### src/rtl/wb_port_arbiter_if.sv
// Bus bundle between the result producers, the write-back arbiter and the PRF / active list.
interface wb_port_arbiter_if #(
  parameter int unsigned DATA_WIDTH      = 32,
  parameter int unsigned PREG_WIDTH      = 6,
  parameter int unsigned FREE_LIST_WIDTH = 3
);
  // Requester side
  logic [2:0]                 req_valid;
  logic [2:0]                 req_ready;
  logic [DATA_WIDTH-1:0]      wdata_p0;
  logic [DATA_WIDTH-1:0]      wdata_p1;
  logic [DATA_WIDTH-1:0]      wdata_p2;
  logic [PREG_WIDTH-1:0]      paddr_p0;
  logic [PREG_WIDTH-1:0]      paddr_p1;
  logic [PREG_WIDTH-1:0]      paddr_p2;
  logic [FREE_LIST_WIDTH-1:0] alidx_p0;
  logic [FREE_LIST_WIDTH-1:0] alidx_p1;
  logic [FREE_LIST_WIDTH-1:0] alidx_p2;

  // PRF write port / active-list completion side
  logic                       prf_we;
  logic [PREG_WIDTH-1:0]      prf_waddr;
  logic [DATA_WIDTH-1:0]      prf_wdata;
  logic                       al_done;
  logic [FREE_LIST_WIDTH-1:0] al_index;
  logic [1:0]                 last_grant;

  modport slave (
    input  req_valid, wdata_p0, wdata_p1, wdata_p2,
    input  paddr_p0, paddr_p1, paddr_p2, alidx_p0, alidx_p1, alidx_p2,
    output req_ready, prf_we, prf_waddr, prf_wdata, al_done, al_index, last_grant
  );

  modport master (
    output req_valid, wdata_p0, wdata_p1, wdata_p2,
    output paddr_p0, paddr_p1, paddr_p2, alidx_p0, alidx_p1, alidx_p2,
    input  req_ready, prf_we, prf_waddr, prf_wdata, al_done, al_index, last_grant
  );
endinterface

### src/rtl/wb_port_arbiter.sv
// Round-robin arbiter sharing the single PRF write port between three result producers
// (MEM/WB register, mul/div unit, load-miss return). The winner is registered for one cycle
// and then presented as a PRF write plus an active-list completion.
module wb_port_arbiter #(
  parameter int unsigned DATA_WIDTH      = 32,
  parameter int unsigned PREG_WIDTH      = 6,
  parameter int unsigned FREE_LIST_WIDTH = 3
) (
  input  logic                clk,
  input  logic                rst_n,
  input  logic                global_flush,
  input  logic                wb_hold,
  wb_port_arbiter_if.slave    bus
);

  logic [1:0]                 rr_ptr_q, rr_ptr_d;
  logic [1:0]                 last_grant_q;
  logic                       prf_we_q;
  logic [PREG_WIDTH-1:0]      prf_waddr_q;
  logic [DATA_WIDTH-1:0]      prf_wdata_q;
  logic [FREE_LIST_WIDTH-1:0] al_index_q;

  logic                       grant_vld;
  logic [1:0]                 grant_idx;
  logic [1:0]                 cand;
  int unsigned                cand_sum;
  logic [PREG_WIDTH-1:0]      sel_paddr;
  logic [DATA_WIDTH-1:0]      sel_wdata;
  logic [FREE_LIST_WIDTH-1:0] sel_alidx;

  // Pick the first valid requester starting at rr_ptr, wrapping 2 -> 0.
  always_comb begin
    grant_vld = 1'b0;
    grant_idx = 2'd0;
    cand_sum  = 0;
    cand      = 2'd0;
    if (!global_flush && !wb_hold) begin
      for (int k = 0; k < 3; k++) begin
        cand_sum = int'(rr_ptr_q) + k;
        if (cand_sum >= 3) cand_sum = cand_sum - 3;
        cand = 2'(cand_sum);
        if (!grant_vld && bus.req_valid[cand]) begin
          grant_vld = 1'b1;
          grant_idx = cand;
        end
      end
    end
  end

  // One-hot ready to the winning requester, same cycle.
  always_comb begin
    bus.req_ready = 3'b000;
    if (grant_vld) bus.req_ready[grant_idx] = 1'b1;
  end

  // Payload mux for the winner and next round-robin pointer.
  always_comb begin
    sel_paddr = bus.paddr_p0;
    sel_wdata = bus.wdata_p0;
    sel_alidx = bus.alidx_p0;
    unique case (grant_idx)
      2'd1: begin
        sel_paddr = bus.paddr_p1;
        sel_wdata = bus.wdata_p1;
        sel_alidx = bus.alidx_p1;
      end
      2'd2: begin
        sel_paddr = bus.paddr_p2;
        sel_wdata = bus.wdata_p2;
        sel_alidx = bus.alidx_p2;
      end
      default: begin
        sel_paddr = bus.paddr_p0;
        sel_wdata = bus.wdata_p0;
        sel_alidx = bus.alidx_p0;
      end
    endcase
    rr_ptr_d = (grant_idx == 2'd2) ? 2'd0 : grant_idx + 2'd1;
  end

  // Output stage and pointer; flush clears the stage and pointer but keeps last_grant.
  always_ff @(posedge clk or negedge rst_n) begin
    if (!rst_n) begin
      rr_ptr_q     <= 2'd0;
      last_grant_q <= 2'd0;
      prf_we_q     <= 1'b0;
      prf_waddr_q  <= '0;
      prf_wdata_q  <= '0;
      al_index_q   <= '0;
    end else if (global_flush) begin
      rr_ptr_q     <= 2'd0;
      prf_we_q     <= 1'b0;
      prf_waddr_q  <= '0;
      prf_wdata_q  <= '0;
      al_index_q   <= '0;
    end else if (grant_vld) begin
      rr_ptr_q     <= rr_ptr_d;
      last_grant_q <= grant_idx;
      prf_we_q     <= 1'b1;
      prf_waddr_q  <= sel_paddr;
      prf_wdata_q  <= sel_wdata;
      al_index_q   <= sel_alidx;
    end else begin
      prf_we_q     <= 1'b0;
    end
  end

  assign bus.prf_we     = prf_we_q;
  assign bus.al_done    = prf_we_q;
  assign bus.prf_waddr  = prf_waddr_q;
  assign bus.prf_wdata  = prf_wdata_q;
  assign bus.al_index   = al_index_q;
  assign bus.last_grant = last_grant_q;

endmodule
### src/flat_wrapper.sv
// flat-port wrapper written by rule: the top's interface ports become plain ports
module wb_port_arbiter_flat 
#(
  parameter int unsigned DATA_WIDTH      = 32,
  parameter int unsigned PREG_WIDTH      = 6,
  parameter int unsigned FREE_LIST_WIDTH = 3
)
  (clk, rst_n, global_flush, wb_hold, bus_req_valid, bus_wdata_p0, bus_wdata_p1, bus_wdata_p2, bus_paddr_p0, bus_paddr_p1, bus_paddr_p2, bus_alidx_p0, bus_alidx_p1, bus_alidx_p2, bus_req_ready, bus_prf_we, bus_prf_waddr, bus_prf_wdata, bus_al_done, bus_al_index, bus_last_grant);
  wb_port_arbiter_if #(.DATA_WIDTH(DATA_WIDTH), .PREG_WIDTH(PREG_WIDTH), .FREE_LIST_WIDTH(FREE_LIST_WIDTH)) bus_i ();
  input  logic clk;
  input  logic rst_n;
  input  logic global_flush;
  input  logic wb_hold;
  input wire logic [$bits(bus_i.req_valid)-1:0] bus_req_valid;
  input wire logic [$bits(bus_i.wdata_p0)-1:0] bus_wdata_p0;
  input wire logic [$bits(bus_i.wdata_p1)-1:0] bus_wdata_p1;
  input wire logic [$bits(bus_i.wdata_p2)-1:0] bus_wdata_p2;
  input wire logic [$bits(bus_i.paddr_p0)-1:0] bus_paddr_p0;
  input wire logic [$bits(bus_i.paddr_p1)-1:0] bus_paddr_p1;
  input wire logic [$bits(bus_i.paddr_p2)-1:0] bus_paddr_p2;
  input wire logic [$bits(bus_i.alidx_p0)-1:0] bus_alidx_p0;
  input wire logic [$bits(bus_i.alidx_p1)-1:0] bus_alidx_p1;
  input wire logic [$bits(bus_i.alidx_p2)-1:0] bus_alidx_p2;
  output wire logic [$bits(bus_i.req_ready)-1:0] bus_req_ready;
  output wire logic [$bits(bus_i.prf_we)-1:0] bus_prf_we;
  output wire logic [$bits(bus_i.prf_waddr)-1:0] bus_prf_waddr;
  output wire logic [$bits(bus_i.prf_wdata)-1:0] bus_prf_wdata;
  output wire logic [$bits(bus_i.al_done)-1:0] bus_al_done;
  output wire logic [$bits(bus_i.al_index)-1:0] bus_al_index;
  output wire logic [$bits(bus_i.last_grant)-1:0] bus_last_grant;
  assign bus_i.req_valid = bus_req_valid;
  assign bus_i.wdata_p0 = bus_wdata_p0;
  assign bus_i.wdata_p1 = bus_wdata_p1;
  assign bus_i.wdata_p2 = bus_wdata_p2;
  assign bus_i.paddr_p0 = bus_paddr_p0;
  assign bus_i.paddr_p1 = bus_paddr_p1;
  assign bus_i.paddr_p2 = bus_paddr_p2;
  assign bus_i.alidx_p0 = bus_alidx_p0;
  assign bus_i.alidx_p1 = bus_alidx_p1;
  assign bus_i.alidx_p2 = bus_alidx_p2;
  assign bus_req_ready = bus_i.req_ready;
  assign bus_prf_we = bus_i.prf_we;
  assign bus_prf_waddr = bus_i.prf_waddr;
  assign bus_prf_wdata = bus_i.prf_wdata;
  assign bus_al_done = bus_i.al_done;
  assign bus_al_index = bus_i.al_index;
  assign bus_last_grant = bus_i.last_grant;
  wb_port_arbiter #(.DATA_WIDTH(DATA_WIDTH), .PREG_WIDTH(PREG_WIDTH), .FREE_LIST_WIDTH(FREE_LIST_WIDTH)) u_core (.clk(clk), .rst_n(rst_n), .global_flush(global_flush), .wb_hold(wb_hold), .bus(bus_i));
endmodule
### config.mk
export PLATFORM = asap7
export DESIGN_NAME = wb_port_arbiter_flat
export DESIGN_NICKNAME = d
export VERILOG_FILES = /design/src/rtl/wb_port_arbiter_if.sv /design/src/rtl/wb_port_arbiter.sv /design/src/flat_wrapper.sv
export SDC_FILE = /design/constraint.sdc
export NUM_CORES = 1
export LEC_CHECK = 0
export BUFFER_PORTS_ARGS = -buffer_cell BUFx2_ASAP7_75t_R
export CAP_MARGIN = 25
export CELL_PAD_IN_SITES_DETAIL_PLACEMENT = 0
export CELL_PAD_IN_SITES_GLOBAL_PLACEMENT = 1
export CORE_MARGIN = 1.2
export CORE_UTILIZATION = 33
export CORNER = BC
export DETAILED_ROUTE_END_ITERATION = 16
export HOLD_SLACK_MARGIN = 8.0
export PLACE_DENSITY = 0.82
export SYNTH_ARGS = -nofsm -noshare
export SYNTH_HDL_FRONTEND = slang
export SYNTH_SLANG_ARGS = --single-unit
export TNS_END_PERCENT = 10
### constraint.sdc
# times in ps, capacitances in fF
create_clock -name clk -period 180 [get_ports clk]
set_input_delay 18 -clock clk [delete_from_list [all_inputs] [get_ports clk]]
set_output_delay 18 -clock clk [all_outputs]
set_load 5 [all_outputs]
==> metrics.txt, run 1 <==
Inserted Clock Buffers=5; Seq cells post-synth=46; status=finished with violations; area grow syn2layout=99.16%; Overall Power=0.9448 mW; CP required=218 ps; crit path cell chain=BUFx3 -> AOI211x1 -> OA211x2 -> BUFx3 -> BUFx6f -> BUFx12f -> AO22x1 -> AO221x1; drc violations=0; slew margin rel.=50.31%; Data arrival, critical path=241 ps; Synth warnings=1; CP Capture Type=register; synthesized area=34.89 um^2; top post-synthesis cells by count=50 x INVx1, 46 x DFFASRHQNx1, 41 x AO22x1; Clock Sinks=46; fraction of layout cells with a size suffix above 1=65.71%; Rows=37; final clock skew=4.882 ps; synth unique cells=20; worst min path class=in2reg; Setup Viol. Count Final=44; I/O Pins=178; max incr delay on CP=51 ps; Critical Path Source Type=register; critical path class=reg2reg; core area=102.0 um^2; Routed Antenna Nets=0; setup ws final=-22.95 ps; Die ar.=160.8 um^2; Most used DFF post-synth=DFFASRHQNx1; root buffer cell=BUFx2; gr ovfl total=0; DR iter-0 viols=108; starting density of the core=34.22%; top-area cell type share of the netlist area=49.98%; WL/cell=1.870 um; P per Cell Area=13,600 mW/mm^2; GP Congestion=0.5243; final hold vios=0; Min Hold Slack=10.60 ps; I/O Buffers=177; Die Wd=12.68 um; Reg clk slew, reported paths=33 ps; CP max-delay cell=DFFASRHQNx1; largest net degree at the start of global routing=47; CTS tree=done; max cap viols=0; Pleak=34.38 nW; Fillers=530; storage element area=17.44 um^2; RSZ-0062 raised after global routing=yes; CP bufs+invs=4; cell mode on critical path=BUFx3; failing checks=negative setup slack; IR drop worst, VDD=4.868 mV; synth top area cells=DFFASRHQNx1 50%, AO22x1 15%, AO221x1 14%, INVx1 6.3%, AO221x2 3.2%; final slew viol count=0; Slew @ Worst Pin=159.0 ps; Peak Freq=4.927 GHz; nets=791; syn_area_per_cell=0.1623 um^2; total iterations of the first detailed-routing run=4; Mapped Cells=215; die height=12.68 um; GRT Util Overall=9.037%; Antenna Diode Count=0; drt total wl=1.376 mm; crit-path leading delay family=compound AO/OA/AOI/OAI gates; area occupied by multi-input gates=13.50 um^2; vias in the first global route=4,034; most numerous cell in the Yosys netlist=INVx1; Final period util=112.8%; routed vias=4,352; Max FO, Critical Path=12; worst skew pair latency=42 ps; Final HPWL DP=844.1 um; first-pass GRT wire length=1.900 mm; Bufs on Longest Clock Path=2; asr flop ratio synth=100.0%; number of vias per cell=5.913; Min Clock Period, post-route=203.0 ps; CTS H-tree lvls=2; register area share after synthesis=49.98%; cell accounting for the most synthesized area=DFFASRHQNx1
## final timing paths
check                      slack (ps)                            startpoint                                   end  cells past startpoint
max in group asynchronous         133                                 rst_n   u_core.bus.prf_waddr[4]$_DFFE_PN0P_                      2
min                                11                       bus_wdata_p0[5]   u_core.bus.prf_wdata[5]$_DFFE_PN0P_                      4
min in group asynchronous          11                                 rst_n  u_core.bus.prf_wdata[16]$_DFFE_PN0P_                      2
min reg2reg                        49  u_core.bus.last_grant[1]$_DFFE_PN0P_  u_core.bus.last_grant[1]$_DFFE_PN0P_                      2
max reg2reg                       -23        u_core.rr_ptr_q[0]$_DFFE_PN0P_  u_core.bus.prf_wdata[21]$_DFFE_PN0P_                      8
max                               -23        u_core.rr_ptr_q[0]$_DFFE_PN0P_  u_core.bus.prf_wdata[21]$_DFFE_PN0P_                      8
## tightest hold or removal path: cells and delay by family
family          cells  cell delay (ps)
compound gates      1               16
buf+inv             3               34
## cell usage in the layout, fill, tap and decap left out
master	instances
AND3x1	1
AO22x1	38
OAI22x1	1
AO21x1	4
BUFx3	12
OA211x2	2
NOR2x1	2
AND4x2	1
AOI211x1	1
INVx1	49
AO22x2	3
TIEHIx1	46
AO221x1	34
BUFx12f	1
AOI21x1	1
NOR3x1	2
DFFASRHQNx1	46
OA21x2	1
INVx3	1
BUFx12	2
INVx2	1
BUFx6f	12
OR3x1	2
BUFx2	392
AO221x2	7
## area by class of cell
cell class,count,area share [%]
tie cells,46,2.896
repair buffers,412,45.01
multi-input cells,100,19.43
flip-flops and latches,46,25.09
inverters,50,3.168
clock buffers,7,1.196
well taps,74,3.105
clock inverters,1,0.1049
## where the power goes
part / switching, mW / internal, mW / total (mW)
clock: 0.127 / 0.117 / 0.243
sequential: 0.0106 / 0.297 / 0.308
combinational: 0.184 / 0.210 / 0.394
## cell families (layout without fill, tap and decap cells)
| logic type | count (synthesis) | count (layout) | share of synthesized area [%] |
|---|---|---|---|
| other | 1 | 46 | 0.1254 |
| buffers and inverters | 68 | 470 | 11.32 |
| AO/OA/AOI/OAI | 92 | 92 | 36.06 |
| AND/OR/NAND/NOR | 8 | 8 | 2.507 |
| flip-flops | 46 | 46 | 49.98 |
## registers in the layout, indices dropped and copies added (netlist names)
signal	cells
u_core.bus.al_index	3
u_core.rr_ptr_q	2
u_core.bus.prf_wdata	32
u_core.bus.prf_waddr	6
u_core.bus.last_grant	2
u_core.bus.al_done	1
## stage by stage
step                      instances  worst slack (ps)  setup TNS, ps  util, %  cell area, um^2
after floorplan                 260             2.960              0        -            36.86
after global routing            736            -29.11          -1006    68.15            69.49
after CTS                       625            -22.46         -487.8    59.85            61.02
after global placement          504             4.293              0    50.36            51.35
after detailed placement        504             2.459              0    50.36            51.35
final                           736            -22.95         -805.1    68.15            69.49
## routing by layer
metal,wire length [um],part of all wire (%),global-route usage [%],vias up
M7,0,0,0,-
M6,0,0,0,0
M5,122,8.9,4.881,0
M4,157,11,3.714,103
M3,660,48,17.16,385
M2,435,32,18.80,2217
M1,-,-,-,1647
## timing repair
action                     CTS  global route
setup endpoints to repair   22            44
setup buffers                7             3
resized for setup           17             9
hold buffers               105           108
hold endpoints to repair    74            42
pin swaps                    2             2
gates cloned                 1             0
(Power assumes the default switching activity.)
==> run 2: changes to the inputs <==
--- a/config.mk
+++ b/config.mk
@@ -5,12 +5,13 @@
 export SDC_FILE = /design/constraint.sdc
 export NUM_CORES = 1
 export LEC_CHECK = 0
+export ABC_AREA = 1
 export BUFFER_PORTS_ARGS = -buffer_cell BUFx2_ASAP7_75t_R
 export CAP_MARGIN = 25
 export CELL_PAD_IN_SITES_DETAIL_PLACEMENT = 0
 export CELL_PAD_IN_SITES_GLOBAL_PLACEMENT = 1
 export CORE_MARGIN = 1.2
-export CORE_UTILIZATION = 33
+export CORE_UTILIZATION = 37
 export CORNER = BC
 export DETAILED_ROUTE_END_ITERATION = 16
 export HOLD_SLACK_MARGIN = 8.0
==> metrics.txt, run 2 <==
dpl ws=-50.10 ps (-52.55 ps); Max FO, Critical Path=3 (-9); synth unique cells=21 (+5.0%); Pleak=53.96 nW (+57%); RSZ-0062 raised after global routing=yes; Slew @ Worst Pin=79.65 ps (-79.34 ps); fraction of layout cells with a size suffix above 1=49.00% (-17 points); final clock skew=2.219 ps (-2.663 ps); Placed Area=74.69 um^2 (+45%); Antenna Diode Count=0 (unchanged); M2 Wirelength=532 um (+22%); nets=1,076 (+36%); Overall Power=1.957 mW (+110%); final standard cell utilization of the core=64.85% (-3.3 points); CP required=162 ps (-56 ps); area grow syn2layout=69.62%; synthesized area=55.19 um^2 (+58%); DR iter-0 viols=50 (-54%); Synth warnings=1 (unchanged); drt total wl=1.707 mm (+24%); Largest register FFs=32 (unchanged); starting density of the core=38.23% (+4.0 points); core area=144.3 um^2 (+42%); Clock Sinks=46 (unchanged); asr flop ratio synth=100.0% (unchanged); root buffer cell=BUFx4; Mapped Cells=480 (+120%); M3 wire len=876 um (+33%); placed cell count=805 (+60%); status=finished with violations; drc violations=0 (unchanged); Most used DFF post-synth=DFFASRHQNx1; total iterations of the first detailed-routing run=4 (unchanged); setup TNS=-2729 ps (-1924 ps); storage element area=17.44 um^2 (unchanged); cell accounting for the most synthesized area=DFFASRHQNx1; Bufs on Longest Clock Path=2 (unchanged); Peak Freq=3.967 GHz (-19%); final hold vios=0 (unchanged); die height=14.61 um (+15%); Finished Layout Cells=1,035 (+41%); first-pass GRT wire length=2.539 mm (+34%); Rows=44 (+19%); slew margin rel.=75.11% (+25 points); most common cell after layout, fill and taps aside=BUFx2; GRT Util Overall=9.269% (+0.23 points); CTS H-tree lvls=2 (unchanged); Setup Viol. Count Final=48 (+9.1%); CP Capture Type=output port; I/O Pins=178 (unchanged); gr ovfl total=0 (unchanged); vias in the first global route=5,648 (+40%); most frequent cells in the layout=390 x BUFx2, 132 x INVx1, 85 x NAND2x1, 78 x NOR2x1; routed vias=5,642 (+30%); CTS tree=done; GP Congestion=0.5533 (+5.5%); DR WL M4=149 um (-5.1%); I/O Buffers=177 (unchanged); syn_area_per_cell=0.1150 um^2 (-29%); Inserted Clock Buffers=5 (unchanged); number of vias per cell=5.451 (-7.8%); P per Cell Area=20,910 mW/mm^2 (+54%); max cap viols=0 (unchanged); Die ar.=213.5 um^2 (+33%); Final HPWL DP=1.155 mm (+37%); Reg clk slew, reported paths=20 ps (-13 ps); Die Wd=14.61 um (+15%); most numerous cell in the Yosys netlist=INVx1; worst min path class=in2reg; top-area cell type share of the netlist area=31.60% (-18 points); critical path class=reg2out; Critical Path Source Type=register; register area share after synthesis=31.60% (-18 points); final slew viol count=0 (unchanged); Min Hold Slack=8.472 ps (-2.126 ps); top post-synthesis cells by count=133 x INVx1, 87 x NAND2x1, 80 x NOR2x1; Seq cells post-synth=46 (unchanged); area occupied by multi-input gates=30.06 um^2 (+120%); WL/cell=1.649 um (-12%); failing checks=negative setup slack; Data arrival, critical path=234 ps (-7 ps); cell area after layout=93.60 um^2 (+35%); largest net degree at the start of global routing=25 (-47%); Routed Antenna Nets=0 (unchanged); worst skew pair latency=44 ps (+2 ps); setup ws final=-72.08 ps (-49.12 ps); synth top area cells=DFFASRHQNx1 32%, NAND2x1 14%, NAND3x1 13%, NOR2x1 13%, INVx1 11%; Fillers=735 (+39%); IR drop worst, VDD=5.395 mV (+11%); Min Clock Period, post-route=252.1 ps (+49.12 ps); Final period util=140.0% (+27 points)
==> run 2: report_power, final <==
part           leakage (nW)  internal, mW  switching (mW)
logic                  48.2         0.488           0.734
registers              4.93         0.441          0.0300
clock network         0.805         0.136           0.129
total                  54.0          1.06           0.892
==> run 2: cells by family after synthesis <==
| group | after synthesis | share of synthesized area [%] |
|---|---|---|
| AO/OA/AOI/OAI | 49 | 10.22 |
| buffers and inverters | 156 | 14.37 |
| XOR/XNOR | 1 | 0.2906 |
| AND/OR/NAND/NOR | 227 | 43.43 |
| other | 1 | 0.07926 |
| flip-flops | 46 | 31.60 |
==> run 2: final timing paths <==
kind                                                            from                                    to  slack (ps)  depth (start not counted)
worst max-delay path                  u_core.rr_ptr_q[1]$_DFFE_PN0P_                      bus_req_ready[0]         -72                         10
worst min-delay path                                bus_wdata_p1[24]  u_core.bus.prf_wdata[24]$_DFFE_PN0P_           8                          6
worst max register to register        u_core.rr_ptr_q[1]$_DFFE_PN0P_   u_core.bus.prf_wdata[0]$_DFFE_PN0P_         -62                         13
worst min register to register  u_core.bus.last_grant[1]$_DFFE_PN0P_  u_core.bus.last_grant[1]$_DFFE_PN0P_          49                          2
max in group asynchronous                                      rst_n   u_core.bus.prf_wdata[9]$_DFFE_PN0P_         135                          4
min in group asynchronous                                      rst_n  u_core.bus.prf_wdata[19]$_DFFE_PN0P_          12                          4
==> run 2: layout make-up <==
class                      count  share of cell area [%]
clock buffer                   8                   1.059
inverter                     135                   6.433
multi-input combinational    277                   32.12
sequential                    46                   18.63
tap                           88                   2.741
tie                           46                   2.150
timing repair buffer         435                   36.87
==> run 2: critical path, stage by stage, from the launching register on <==
cell and delay, ps:
DFFASRHQNx1 45, BUFx3 20, XOR2x2 26, NOR2x1 8, NOR2x1 10, NAND2x1 10
OAI21x1 12, BUFx3 17, NOR3x2 10, AND2x4 17, BUFx6f 13
==> run 2: timing repair <==
item	4_1_cts	5_1_grt
gates resized for setup	25	9
hold endpoints to repair	64	41
setup endpoints to repair	48	48
gates cloned	0	1
pin swaps	10	7
hold buffers	165	50
setup buffers	6	0
==> run 2: metal layers <==
layer	track usage (%)	vias to the layer above	share of wire, %
M1	-	2269	-
M2	17.60	2877	31
M3	20.38	366	51
M4	2.756	122	8.7
M5	4.120	4	8.1
M6	0	4	0
M7	0	-	0.41
==> run 3: changes to the inputs <==
--- a/config.mk
+++ b/config.mk
@@ -16,6 +16,7 @@
 export DETAILED_ROUTE_END_ITERATION = 16
 export HOLD_SLACK_MARGIN = 8.0
 export PLACE_DENSITY = 0.82
+export SKIP_CTS_REPAIR_TIMING = 1
 export SYNTH_ARGS = -nofsm -noshare
 export SYNTH_HDL_FRONTEND = slang
 export SYNTH_SLANG_ARGS = --single-unit
==> metrics.txt, run 3 (synthesis gave the netlist of run 2 again) <==
status=finished with violations; failing checks=negative hold slack, negative setup slack; Max FO, Critical Path=6 (+3); worst skew pair latency=44 ps (about the same); Final HPWL DP=1.155 mm (unchanged); GP Congestion=0.5533 (unchanged); worst r2r src=u_core.rr_ptr_q[1]$_DFFE_PN0P_; Final period util=142.6% (+2.5 points); gr ovfl total=0 (unchanged); final hold vios=33 (+33); root buffer cell=BUFx4; drc violations=0 (unchanged); DR iter-0 viols=59 (+18%); placed cell count=805 (unchanged); Routed Antenna Nets=0 (unchanged); total iterations of the first detailed-routing run=2 (-2); Die ar.=213.5 um^2 (unchanged); Die Wd=14.61 um (unchanged); Data arrival, critical path=239 ps (+5 ps); core area=144.3 um^2 (unchanged); CP required=162 ps (about the same); GRT Util Overall=8.085% (-1.2 points); Overall Power=1.921 mW (-1.9%); Reg clk slew, reported paths=20 ps (about the same); IR drop worst, VDD=5.391 mV (about the same); most frequent cells in the layout=341 x BUFx2, 132 x INVx1, 85 x NAND2x1, 80 x NOR2x1; Top Usage Layer GRT=M3; slew margin rel.=75.03% (-0.077 points); Critical Path Source Type=register; setup TNS=-2841 ps (-112.1 ps); die height=14.61 um (unchanged); M3 Track Usage GR=16.39% (-4.0 points); M2 usage=16.06% (-1.5 points); final clock skew=2.174 ps (-0.04450 ps); Setup Viol. Count Final=48 (unchanged); I/O Pins=178 (unchanged); Min Hold Slack=-4.236 ps (-12.71 ps); Hold Startpoint=bus_wdata_p1[16]; I/O Buffers=177 (unchanged); Antenna Diode Count=0 (unchanged); dpl ws=-50.10 ps (unchanged); setup ws final=-76.61 ps (-4.539 ps); Slew @ Worst Pin=79.90 ps (+0.2473 ps); starting density of the core=38.23% (unchanged); first-pass GRT wire length=2.196 mm (-14%); CTS tree=done; CTS H-tree lvls=2 (unchanged); critical path class=reg2out; Pleak=51.25 nW (-5.0%); Inserted Clock Buffers=5 (unchanged); final slew viol count=0 (unchanged); Bufs on Longest Clock Path=2 (unchanged); WL/cell=1.586 um (-3.9%); number of vias per cell=5.411 (-0.73%); Rows=44 (unchanged); largest net degree at the start of global routing=25 (unchanged); Peak Freq=3.897 GHz (-1.8%); nets=1,035 (-3.8%); CP Capture Type=output port; CP startpoint=u_core.rr_ptr_q[1]$_DFFE_PN0P_; max cap viols=0 (unchanged); P per Cell Area=21,360 mW/mm^2 (+2.2%); Min Clock Period, post-route=256.6 ps (+4.539 ps); fraction of layout cells with a size suffix above 1=46.47% (-2.5 points); Largest register FFs=32 (unchanged); vias in the first global route=4,688 (-17%); most common cell after layout, fill and taps aside=BUFx2; RSZ-0062 raised after global routing=yes; worst min path class=in2reg; Clock Sinks=46 (unchanged); area grow syn2layout=62.93%; Finished Layout Cells=994 (-4.0%); M4 GRT Util=3.054% (+0.30 points); routed vias=5,379 (-4.7%); drt total wl=1.576 mm (-7.7%)
## run 3: cell count changes in the layout (fill, tap and decap cells not counted)
| cell | previous run | this run |
|---|---|---|
| BUFx10 | 0 | 1 |
| NOR2x1 | 78 | 80 |
| NOR2x2 | 13 | 11 |
| BUFx12f | 7 | 2 |
| BUFx2 | 390 | 341 |
| BUFx3 | 23 | 33 |
| BUFx4f | 1 | 3 |
## run 3: path summary, 6_finish.rpt
| check | to | slack, ps | depth (start not counted) |
|---|---|---|---|
| max | bus_req_ready[1] | -77 | 10 |
| min | u_core.bus.prf_wdata[16]$_DFFE_PN0P_ | -4 | 5 |
| max reg2reg | u_core.bus.prf_wdata[28]$_DFFE_PN0P_ | -66 | 13 |
| min reg2reg | u_core.bus.last_grant[1]$_DFFE_PN0P_ | 49 | 2 |
| max in group asynchronous | u_core.bus.prf_wdata[11]$_DFFE_PN0P_ | 136 | 4 |
| min in group asynchronous | u_core.bus.prf_wdata[19]$_DFFE_PN0P_ | 12 | 4 |
## run 3: area by class of cell
cell class                      count  area (um^2)
Clock buffer                        8       0.9914
Timing Repair Buffer              394        30.94
Tie cell                           46        2.012
Tap cell                           88        2.566
Sequential cell                    46        17.44
Multi-Input combinational cell    277        29.95
Inverter                          135        6.022
Fill cell                         772        54.43
## run 3: where the power goes
part           switching (mW)  total, mW  internal (mW)
sequential             0.0300      0.471          0.441
combinational           0.721       1.19          0.465
clock                   0.128      0.264          0.136
total                   0.879       1.92           1.04
## run 3: routing by layer
metal,up-vias,wire length [um]
M2,2757,540
M6,0,0
M5,0,117
M1,2187,-
M7,-,0
M3,325,787
M4,110,130
## run 3: critical path, cell delays in order, from the launching register on
cell	delay [ps]
DFFASRHQNx1	45
BUFx3	20
XOR2x2	26
NOR2x1	8
NOR2x1	10
NAND2x1	11
OAI21x1	19
OAI21x1	14
BUFx6f	18
INVx4	6
BUFx6f	13
## run 3: stage by stage
| stage | instance area (um^2) | util [%] |
|---|---|---|
| after floorplan | 57.31 | - |
| after global placement | 74.69 | 51.75 |
| after detailed placement | 74.69 | 51.75 |
| after CTS | 75.68 | 52.43 |
| after global routing | 89.91 | 62.29 |
| final | 89.91 | 62.29 |
